--- src/rtl/mips_ctrl_pkg.sv ---
// Operand-B selector codes and mode enumeration shared by the datapath and the control FSM.
// Immediate-mode codes are offsets above the last word-source index.
package mips_ctrl_pkg;

  localparam int unsigned SEL_SEXT    = 0;
  localparam int unsigned SEL_SEXT_SH = 1;
  localparam int unsigned SEL_ZEXT    = 2;

  typedef enum logic [2:0] {
    OPB_SRC,
    OPB_SEXT,
    OPB_SEXT_SH,
    OPB_ZEXT,
    OPB_ILLEGAL
  } opb_mode_e;

  function automatic opb_mode_e decode_sel(input int unsigned sel, input int unsigned num_src);
    if (sel < num_src)                        return OPB_SRC;
    else if (sel == num_src + SEL_SEXT)       return OPB_SEXT;
    else if (sel == num_src + SEL_SEXT_SH)    return OPB_SEXT_SH;
    else if (sel == num_src + SEL_ZEXT)       return OPB_ZEXT;
    else                                      return OPB_ILLEGAL;
  endfunction

endpackage

--- src/rtl/operand_b_select_pipe_if.sv ---
// Request/response bundle for the operand-B selector; slave is the selector's view.
// Request side is valid/ready, response side is valid/ready plus a sticky error flag.
interface operand_b_select_pipe_if #(
  parameter int WIDTH     = 32,
  parameter int IMM_WIDTH = 16,
  parameter int NUM_SRC   = 2,
  parameter int SEL_W     = 3
) ();

  logic                     in_valid;
  logic                     in_ready;
  logic [SEL_W-1:0]         sel;
  logic [NUM_SRC*WIDTH-1:0] src_bus;
  logic [IMM_WIDTH-1:0]     imm;
  logic                     out_valid;
  logic                     out_ready;
  logic [WIDTH-1:0]         data_out;
  logic                     err_sel;

  modport master (
    output in_valid, sel, src_bus, imm, out_ready,
    input  in_ready, out_valid, data_out, err_sel
  );

  modport slave (
    input  in_valid, sel, src_bus, imm, out_ready,
    output in_ready, out_valid, data_out, err_sel
  );

endinterface

--- src/rtl/skid_buffer.sv ---
// Two-entry valid/ready stage: main output register plus one skid register; 1-cycle latency.
// in_rdy is registered (!skid full); a held output stays stable; flush empties both entries.
module skid_buffer #(
  parameter int WIDTH = 32
) (
  input  logic             clk,
  input  logic             reset_n,
  input  logic             flush,
  input  logic             in_vld,
  output logic             in_rdy,
  input  logic [WIDTH-1:0] in_dat,
  output logic             out_vld,
  input  logic             out_rdy,
  output logic [WIDTH-1:0] out_dat
);

  logic             main_vld_q, main_vld_d;
  logic [WIDTH-1:0] main_dat_q, main_dat_d;
  logic             skid_vld_q, skid_vld_d;
  logic [WIDTH-1:0] skid_dat_q, skid_dat_d;
  logic             push;
  logic             drain;

  assign in_rdy  = !skid_vld_q;
  assign out_vld = main_vld_q;
  assign out_dat = main_dat_q;
  assign push    = in_vld && in_rdy;
  assign drain   = main_vld_q && out_rdy;

  always_comb begin
    main_vld_d = main_vld_q;
    main_dat_d = main_dat_q;
    skid_vld_d = skid_vld_q;
    skid_dat_d = skid_dat_q;
    if (flush) begin
      main_vld_d = 1'b0;
      skid_vld_d = 1'b0;
    end else begin
      if (drain) begin
        main_vld_d = skid_vld_q;
        main_dat_d = skid_vld_q ? skid_dat_q : main_dat_q;
        skid_vld_d = 1'b0;
      end
      // push and a full skid never coincide, so the skid is free whenever main is held
      if (push && (!main_vld_q || drain)) begin
        main_vld_d = 1'b1;
        main_dat_d = in_dat;
      end else if (push) begin
        skid_vld_d = 1'b1;
        skid_dat_d = in_dat;
      end
    end
  end

  always_ff @(posedge clk or negedge reset_n) begin
    if (!reset_n) begin
      main_vld_q <= 1'b0;
      main_dat_q <= '0;
      skid_vld_q <= 1'b0;
      skid_dat_q <= '0;
    end else begin
      main_vld_q <= main_vld_d;
      main_dat_q <= main_dat_d;
      skid_vld_q <= skid_vld_d;
      skid_dat_q <= skid_dat_d;
    end
  end

endmodule

--- src/rtl/operand_b_select_pipe.sv ---
// Registered ALU operand-B selector (word sources or 16->32 immediate expansions); 1-cycle latency.
// Backpressure via a 2-entry skid stage; illegal selectors are consumed, dropped and flagged sticky.
module operand_b_select_pipe
  import mips_ctrl_pkg::*;
#(
  parameter int WIDTH     = 32,
  parameter int IMM_WIDTH = 16,
  parameter int NUM_SRC   = 2,
  parameter int SHIFT     = 2,
  parameter int SEL_W     = 3
) (
  input  logic                  clk,
  input  logic                  reset_n,
  input  logic                  flush,
  operand_b_select_pipe_if.slave bus
);

  logic [31:0]      sel_ext;
  logic [WIDTH-1:0] sext_w;
  logic [WIDTH-1:0] zext_w;
  logic [WIDTH-1:0] operand;
  logic             legal;
  opb_mode_e        mode;
  logic             in_rdy;
  logic             accept;
  logic             enq_vld;
  logic             out_vld;
  logic [WIDTH-1:0] out_dat;
  logic             err_sel_q, err_sel_d;

  assign sel_ext = {{(32-SEL_W){1'b0}}, bus.sel};
  assign sext_w  = {{(WIDTH-IMM_WIDTH){bus.imm[IMM_WIDTH-1]}}, bus.imm};
  assign zext_w  = {{(WIDTH-IMM_WIDTH){1'b0}}, bus.imm};
  assign mode    = decode_sel(sel_ext, NUM_SRC);

  always_comb begin
    operand = '0;
    legal   = 1'b1;
    case (mode)
      OPB_SRC: begin
        for (int i = 0; i < NUM_SRC; i++) begin
          if (sel_ext == 32'(i)) operand = bus.src_bus[i*WIDTH +: WIDTH];
        end
      end
      OPB_SEXT:    operand = sext_w;
      OPB_SEXT_SH: operand = sext_w << SHIFT;
      OPB_ZEXT:    operand = zext_w;
      default:     legal   = 1'b0;
    endcase
  end

  assign accept  = bus.in_valid && in_rdy;
  assign enq_vld = accept && legal && !flush;

  always_comb begin
    err_sel_d = err_sel_q | (accept & ~legal);
    if (flush) err_sel_d = 1'b0;
  end

  always_ff @(posedge clk or negedge reset_n) begin
    if (!reset_n) err_sel_q <= 1'b0;
    else          err_sel_q <= err_sel_d;
  end

  skid_buffer #(.WIDTH(WIDTH)) u_skid (
    .clk     (clk),
    .reset_n (reset_n),
    .flush   (flush),
    .in_vld  (enq_vld),
    .in_rdy  (in_rdy),
    .in_dat  (operand),
    .out_vld (out_vld),
    .out_rdy (bus.out_ready),
    .out_dat (out_dat)
  );

  assign bus.in_ready  = in_rdy;
  assign bus.out_valid = out_vld;
  assign bus.data_out  = out_dat;
  assign bus.err_sel   = err_sel_q;

endmodule

--- src/flat_wrapper.sv ---
// flat-port wrapper written by rule: the top's interface ports become plain ports
module operand_b_select_pipe_flat import mips_ctrl_pkg::*;
#(
  parameter int WIDTH     = 32,
  parameter int IMM_WIDTH = 16,
  parameter int NUM_SRC   = 2,
  parameter int SHIFT     = 2,
  parameter int SEL_W     = 3
)
  (clk, reset_n, flush, bus_in_valid, bus_sel, bus_src_bus, bus_imm, bus_out_ready, bus_in_ready, bus_out_valid, bus_data_out, bus_err_sel);
  operand_b_select_pipe_if #(.WIDTH(WIDTH), .IMM_WIDTH(IMM_WIDTH), .NUM_SRC(NUM_SRC), .SEL_W(SEL_W)) bus_i ();
  input  logic clk;
  input  logic reset_n;
  input  logic flush;
  input wire logic [$bits(bus_i.in_valid)-1:0] bus_in_valid;
  input wire logic [$bits(bus_i.sel)-1:0] bus_sel;
  input wire logic [$bits(bus_i.src_bus)-1:0] bus_src_bus;
  input wire logic [$bits(bus_i.imm)-1:0] bus_imm;
  input wire logic [$bits(bus_i.out_ready)-1:0] bus_out_ready;
  output wire logic [$bits(bus_i.in_ready)-1:0] bus_in_ready;
  output wire logic [$bits(bus_i.out_valid)-1:0] bus_out_valid;
  output wire logic [$bits(bus_i.data_out)-1:0] bus_data_out;
  output wire logic [$bits(bus_i.err_sel)-1:0] bus_err_sel;
  assign bus_i.in_valid = bus_in_valid;
  assign bus_i.sel = bus_sel;
  assign bus_i.src_bus = bus_src_bus;
  assign bus_i.imm = bus_imm;
  assign bus_i.out_ready = bus_out_ready;
  assign bus_in_ready = bus_i.in_ready;
  assign bus_out_valid = bus_i.out_valid;
  assign bus_data_out = bus_i.data_out;
  assign bus_err_sel = bus_i.err_sel;
  operand_b_select_pipe #(.WIDTH(WIDTH), .IMM_WIDTH(IMM_WIDTH), .NUM_SRC(NUM_SRC), .SHIFT(SHIFT), .SEL_W(SEL_W)) u_core (.clk(clk), .reset_n(reset_n), .flush(flush), .bus(bus_i));
endmodule
--- config.mk ---
export PLATFORM = ihp-sg13g2
export DESIGN_NAME = operand_b_select_pipe_flat
export DESIGN_NICKNAME = d
export VERILOG_FILES = /design/src/rtl/mips_ctrl_pkg.sv /design/src/rtl/operand_b_select_pipe_if.sv /design/src/rtl/skid_buffer.sv /design/src/rtl/operand_b_select_pipe.sv /design/src/flat_wrapper.sv
export SDC_FILE = /design/constraint.sdc
export NUM_CORES = 1
export LEC_CHECK = 0
export BUFFER_PORTS_ARGS = -buffer_cell sg13g2_buf_1
export CAP_MARGIN = 20
export CORE_ASPECT_RATIO = 0.5
export CORE_MARGIN = 22
export CORE_UTILIZATION = 56
export CTS_CLUSTER_SIZE = 6
export DETAILED_ROUTE_END_ITERATION = 16
export HOLD_SLACK_MARGIN = 0.06
export PLACE_DENSITY = 0.84
export SLEW_MARGIN = 20
export SYNTH_ARGS = -nofsm -noshare
export SYNTH_HDL_FRONTEND = slang
export SYNTH_SLANG_ARGS = --single-unit
--- constraint.sdc ---
create_clock -name clk -period 3 [get_ports clk]
set_clock_uncertainty 0.1 [all_clocks]
set_input_delay 0.3 -clock clk [delete_from_list [all_inputs] [get_ports clk]]
set_output_delay 0.3 -clock clk [all_outputs]
set_load 0.005 [all_outputs]
==> results.md, run 1 <==
* Yosys reg bits at 67
* Largest net degree at the start of global routing at 17
* R2R setup slack at roughly 1.3 ns
* Chip Height at 124 µm
* CP Capture Type: flop
* Buffers and inverters on the worst path at 2
* Sw power at roughly 520 µW
* CTS tree: done
* Hold Crit Class: input port to flop
* Crit path max fanout at 8
* Die area at 0.0254 mm²
* Initial Utilization at 56.7%
* Syn Std Cell Area at 0.00722 mm²
* DP Wirelength at 12400 µm
* Pint at ~2400 µW
* Cell area power density at 327 mW/mm²
* Post-synthesis xor/xnor area fraction at 0%
* Initial antenna violation count at 0
* Worst path cell trace: nand2b_1, nor2_1, buf_1, buf_1, mux2_1, mux2_1
* Hold depth at 2
* Slew headroom at 79.4%
* Post-synthesis net count at 463
* Sink Count at 67
* Final #Nets at 613
* CTS hold repair buffers at 0
* Std-Cell Rows at 21
* Outcome: finished, violations left
* DR pass1 iterations at 4
* Core area at 0.0127 mm²
* Compound-cell area share of the yosys netlist at approximately a tenth
* Post-Synthesis Cells at 375
* Tmin final at approximately 1.7 ns
* FF-to-FF End: u_core.u_skid.out_dat[21]
* Fmax at roughly 0.57 GHz
* GRT Total Usage at 8.48%
* Insertion delay to the later sink of the worst-skew pair at 0.29 ns
* Final clock period utilization by the worst path at 58.1%
* Final Power at 2900 µW
* WP data required at 3.07 ns
* Critical path depth at 6
* Port bufs at 122
* Sequential share of power at 49.2%
* Max-fanout violation count at 1
* H-tree Lvls at 4
* Final GP Congestion at about 0.54
* Simple-Gate Fraction of Synth Area at 9.45%
* Number of global-route vias before repair at 3464
* Combinational share of power at between 10% and 20%
* Most common cell in the synthesized netlist: mux2_1
* Violated checks: max-fanout violations
* Hold Startpoint: flush
* CP top delay family: buffers and inverters
* Vias post-DR at 3177
* Cell taking the most area after synthesis: dfrbpq_1
* CTS clk-pin slew, worst paths at 0.03 ns
* Clk root buf: buf_8
* Mean Syn Cell Area at 19.2 µm²
* Main synth FF type: dfrbpq_1
* Slew @ Worst Pin at 0.518 ns
* Hold Crit Endpoint: u_core.bus.err_sel
* Register area share after synthesis at 45.5%
* Crit path kind: flop to flop
* Post-CTS Setup Inserts at 0
* Reg2reg path depth at 6
* Share of cells above drive strength 1 at 3.73%
* Leak at around 0.30 µW
* Yosys warning count at 1
* # setup viols final at 0
* Slowest library cell on the worst path: nor2_1
* Total negative slack at 0 ns
* Longest Clk Path Bufs at 2
* Worst Path Arrival at 1.82 ns
* Vias per Instance at 5.93
* IO Count at 123
* Post-synth top area share at 45.5%
* Antenna Violating Nets Remaining at 0
* Cts bufs inserted at 17
* Clock network fraction of total power at 39.2%
* Final Max Slew Viols at 0
* Critical path launch point type: flop
* Routed WL per cell at about 29 µm
* VDD IR max at between 7000 and 8000 µV
* Die Width at 205 µm
* Detailed Route WL at between 15000 and 20000 µm
* Ant diodes at 0
* Largest family of logic cells by synthesized area: multiplexers
* Max incr delay on CP at 0.29 ns
* Drt first-iter violations at 153
* First-pass GRT wire length at 24600 µm
* Sw Share at 18.0%
* Top post-synthesis cells by area: dfrbpq_1, mux2_1, o21ai_1, nor2_1, a22oi_1
* Synth cell types at 25
* RSZ-0062 raised after global routing: false
* Tapcell Cnt at 0
* Post_cts resized at 0
* Synth top cells by count: mux2_1, dfrbpq_1, nor2_1
* FF-to-FF Start: u_core.u_skid.skid_vld_q
* Number of remaining DRC errors at 0
* Area Overhead vs Synth at 22.7%
* Hold Violations, Final at 0
* Max-cap viol count at 0
* Mux cell area share after synthesis at between 20% and 30%
* GR Overflow Total at 0
==> worst max path at each step <==
| stage | to | startpoint | slack (ns) |
|---|---|---|---|
| after CTS | u_core.u_skid.out_dat[21] | u_core.u_skid.skid_vld_q | 1.28 |
| after global placement | u_core.u_skid.out_dat[29] | flush | 1.13 |
| final | u_core.u_skid.out_dat[21] | u_core.u_skid.skid_vld_q | 1.26 |
| after global routing | u_core.u_skid.out_dat[21] | u_core.u_skid.skid_vld_q | 1.14 |
| after detailed placement | u_core.u_skid.out_dat[21] | flush | 1.08 |
| after floorplan | u_core.u_skid.out_dat[15] | flush | 1.70 |
==> final cells by class <==
| cell class | instances | area, µm² |
|---|---|---|
| Sequential cell | 67 | 3280 |
| Multi-Input combinational cell | 267 | 3520 |
| Timing Repair Buffer | 164 | 1190 |
| Inverter | 8 | 43.5 |
| Clock buffer | 17 | 749 |
| Fill cell | 585 | 3870 |
| Clock inverter | 13 | 70.8 |
==> worst register-to-register path: stages, from the launching register on <==
cell      delay (ns)
dfrbpq_1        0.21
nand2b_1        0.19
nor2_1          0.29
buf_1           0.22
buf_1           0.27
mux2_1          0.23
mux2_1          0.12
==> power by group through the flow <==
stage	registers, µW	clock network [µW]	logic (µW)
2_1_floorplan	1430	0	207
3_3_place_gp	1430	0	331
3_5_place_dp	1440	0	337
4_1_cts	1430	1150	343
5_1_grt	1440	1180	373
6_report	1430	1140	336
==> cell usage in the layout, fill, tap and decap left out, types with 6 or more instances in the layout <==
cell type,netlist,final
buf_16,0,16
buf_1,10,164
nand2_1,17,17
o21ai_1,30,30
nor2_1,35,35
nand3_1,6,6
a221oi_1,8,8
dfrbpq_1,67,67
a21o_1,6,6
nor2b_1,9,9
a22oi_1,12,12
mux2_1,116,116
a21oi_1,11,11
inv_1,8,21
==> state kept, by name, indices dropped and copies added (netlist names) <==
signal,flops
u_core.u_skid.out_dat,32
u_core.u_skid.skid_vld_q,1
u_core.u_skid.out_vld,1
u_core.u_skid.skid_dat_q,32
u_core.bus.err_sel,1
==> through the flow <==
stage | instance area [µm²] | utilization (%) | setup slack, ns | hold slack, ns | std cells
2_1_floorplan | 7220 | - | 1.70 | 0.163 | 375
3_3_place_gp | 8040 | 63.1 | 1.13 | 0.174 | 506
4_1_cts | 8860 | 69.6 | 1.28 | 0.0853 | 536
6_report | 8860 | 69.6 | 1.26 | 0.0921 | 536
5_1_grt | 8860 | 69.6 | 1.14 | 0.0887 | 536
3_5_place_dp | 8040 | 63.1 | 1.08 | 0.179 | 506
==> cells by family after synthesis <==
logic type / count (synthesis)
compound gates: 67
buf+inv: 41
flops: 67
simple gates: 83
mux: 117
==> metal layers <==
layer,share of wire [%],wire (µm),track usage [%],vias to the layer above
Metal1,-,-,-,1700
Metal5,0,0,0,-
Metal4,2.4,378,0.123,0
Metal2,57,9030,22.7,1408
Metal3,40,6300,12.3,69
(Power assumes the default switching activity.)
==> run 2: changes to the inputs <==
--- a/config.mk
+++ b/config.mk
@@ -9,11 +9,11 @@
 export CAP_MARGIN = 20
 export CORE_ASPECT_RATIO = 0.5
 export CORE_MARGIN = 22
-export CORE_UTILIZATION = 56
+export CORE_UTILIZATION = 49
 export CTS_CLUSTER_SIZE = 6
 export DETAILED_ROUTE_END_ITERATION = 16
 export HOLD_SLACK_MARGIN = 0.06
-export PLACE_DENSITY = 0.84
+export PLACE_DENSITY = 0.78
 export SLEW_MARGIN = 20
 export SYNTH_ARGS = -nofsm -noshare
 export SYNTH_HDL_FRONTEND = slang
==> constraint.sdc (replaced) <==
create_clock -name clk -period 1.52 [get_ports clk]
set_clock_uncertainty 0.1 [all_clocks]
set_input_delay 0.152 -clock clk [delete_from_list [all_inputs] [get_ports clk]]
set_output_delay 0.152 -clock clk [all_outputs]
set_load 0.005 [all_outputs]
==> run 2 against run 1 <==
  * The run still ends with max-fanout violations unresolved
  * Sequential share of layout area decreased by 0.77 points
  * Worst hold slack worse by 0.018 ns
  * Highest routed layer unchanged
  * Critical endpoint is now u_core.u_skid.out_dat[25]
  * Cell count rose by 2.6%
  * Clock power grew 96%
  * Combinational power grew 100%
  * Sequential cell count unchanged
==> results.md, run 2 (same netlist as run 1, synthesis figures left out) <==
* Std-Cell Rows at 22 (+4.8%)
* Grt Metal2 use at 20.9% (-1.8 points)
* CP most frequent cell: mux2_1
* Most frequent cells in the layout: buf_1, mux2_1, dfrbpq_1, nor2_1, o21ai_1
* Port bufs at 122 (unchanged)
* Placed Cells incl. Taps at 518 (+2.4%)
* IO Count at 123 (unchanged)
* CP Capture Type: flop
* GR Metal3 Demand/Resource at 11.4% (-0.90 points)
* Post-Place Setup Slack at 0.0878 ns (-0.989 ns)
* Slew @ Worst Pin at 0.250 ns (-0.268 ns)
* WP data required at 1.60 ns (-1.47 ns)
* Worst path cell trace: dlygate4sd3_1, buf_1, nand2b_1, nor2_1, buf_2, buf_4, mux2_1, mux2_1
* Crit path max fanout at 8 (unchanged)
* Drt first-iter violations at 190 (+24%)
* Cts bufs inserted at 17 (unchanged)
* Leak at 0.386 µW (+27%)
* Sw Share at 18.1% (+0.032 points)
* H-tree Lvls at 4 (unchanged)
* Final GP Congestion at 0.511 (-5.9%)
* Tapcell Cnt at 0 (unchanged)
* Vias post-DR at 3302 (+3.9%)
* Worst Slack Setup Final at 0.0991 ns (-1.16 ns)
* CTS tree: done
* DR pass1 iterations at 4 (unchanged)
* Slew headroom at 90.0% (+11 points)
* Slowest library cell on the worst path: dlygate4sd3_1
* Ant diodes at 0 (unchanged)
* Worst Path Arrival at 1.50 ns (-0.32 ns)
* Buffers and inverters on the worst path at 4 (+2)
* DP Wirelength at 12800 µm (+3.2%)
* Post_cts resized at 0 (unchanged)
* Largest net degree at the start of global routing at 17 (unchanged)
* VDD IR max at 18200 µV (+160%)
* Hold slack at 0.0743 ns (-0.0178 ns)
* RSZ-0062 raised after global routing: false
* Cell area power density at 634 mW/mm² (+94%)
* Post-CTS Setup Inserts at 0 (unchanged)
* Max-cap viol count at 0 (unchanged)
* Clk root buf: buf_8
* Total negative slack at 0 ns (unchanged)
* Final Non-Filler Cells at 550 (+2.6%)
* Critical path launch point type: input port
* Area Overhead vs Synth at 25.3%
* Combinational share of power at 11.8% (+0.2 points)
* Die Width at 216 µm (+5.4%)
* CTS clk-pin slew, worst paths at 0.03 ns (about the same)
* Longest Clk Path Bufs at 2 (unchanged)
* Die area at 0.0280 mm² (+10%)
* Outcome: finished, violations left
* Clock network fraction of total power at 39.1% (about the same)
* Final #Nets at 627 (+2.3%)
* Vias per Instance at 6.00 (+1.3%)
* GRT Total Usage at 7.85% (-0.63 points)
* Hold Crit Class: input port to flop
* Sequential share of power at 49.1% (about the same)
* GR Overflow Total at 0 (unchanged)
* # setup viols final at 0 (unchanged)
* Number of remaining DRC errors at 0 (unchanged)
* Tmin final at approximately 1.4 ns
* Number of global-route vias before repair at 3568 (+3.0%)
* Sink Count at 67 (unchanged)
* Core area at 0.0143 mm² (+12%)
* Most common cell after layout, fill and taps aside: buf_1
* CP top delay family: buffers and inverters
* Max-fanout violation count at 1 (unchanged)
* Sw power at 1040 µW (+98%)
* Hold Violations, Final at 0 (unchanged)
* Detailed Route WL at 16200 µm (+2.8%)
* GR Metal4 Demand/Resource at 0% (-0.12 points)
* Fmax at 0.704 GHz
* Initial antenna violation count at 0 (unchanged)
* First-pass GRT wire length at 24900 µm (+1.3%)
* Violated checks: max-fanout violations
* Routed WL per cell at 29.4 µm (+0.21%)
* Share of cells above drive strength 1 at 6.00% (+2.3 points)
* Crit path kind: input port to flop
* Max incr delay on CP at 0.36 ns (+0.07 ns)
* Final Max Slew Viols at 0 (unchanged)
* Chip Height at 130 µm (+4.5%)
* Pint at 4700 µW (+98%)
* CTS hold repair buffers at 2 (+2)
* GRT Max-Usage Layer: Metal2
* Antenna Violating Nets Remaining at 0 (unchanged)
* R2R setup slack at 0.21 ns (-1.05 ns)
* Final clock period utilization by the worst path at 93.5%
* Insertion delay to the later sink of the worst-skew pair at 0.29 ns (about the same)
* Initial Utilization at 50.6% (-6.1 points)
## run 2: worst register-to-register path, stage delays in order (launching register included)
cell and delay (ns):
dfrbpq_1 0.25, nand2_2 0.08, nor2_1 0.13, buf_2 0.17
buf_4 0.16, mux2_1 0.19, mux2_1 0.12
## run 2: power groups by stage
stage	Clock (µW)	Combinational (µW)	Sequential, µW
floorplan	0	409	2820
global placement	0	669	2830
detailed placement	0	677	2840
CTS	2270	693	2820
global route	2330	759	2830
finish	2240	678	2820
## run 2: through the flow
stage / total power (µW) / utilization (%) / instance area (µm²)
after floorplan: 3230 / - / 7220
after global placement: 3500 / 57.5 / 8190
after detailed placement: 3510 / 57.5 / 8190
after CTS: 5780 / 63.5 / 9040
after global routing: 5920 / 63.5 / 9040
final: 5740 / 63.5 / 9040
## run 2: path summary, 6_finish.rpt
path / from / cells past startpoint / end
worst min-delay path: bus_imm[3] / 3 / u_core.u_skid.out_dat[3]
max in group asynchronous: reset_n / 3 / u_core.u_skid.out_dat[29]
worst max register to register: u_core.u_skid.out_vld / 6 / u_core.u_skid.out_dat[25]
min in group asynchronous: reset_n / 2 / u_core.u_skid.out_dat[31]
worst max-delay path: flush / 8 / u_core.u_skid.out_dat[25]
worst min register to register: u_core.u_skid.skid_dat_q[0] / 2 / u_core.u_skid.skid_dat_q[0]
## run 2: layout make-up
type,instances,area (µm²)
Fill cell,719,5210
Sequential cell,67,3280
Inverter,8,43.5
Clock buffer,17,749
Clock inverter,13,70.8
Timing Repair Buffer,178,1380
Multi-Input combinational cell,267,3520
## run 2: routing by layer
metal,wire (µm),up-vias
Metal2,9170,1484
Metal5,0,-
Metal1,-,1724
Metal4,525,0
Metal3,6460,94
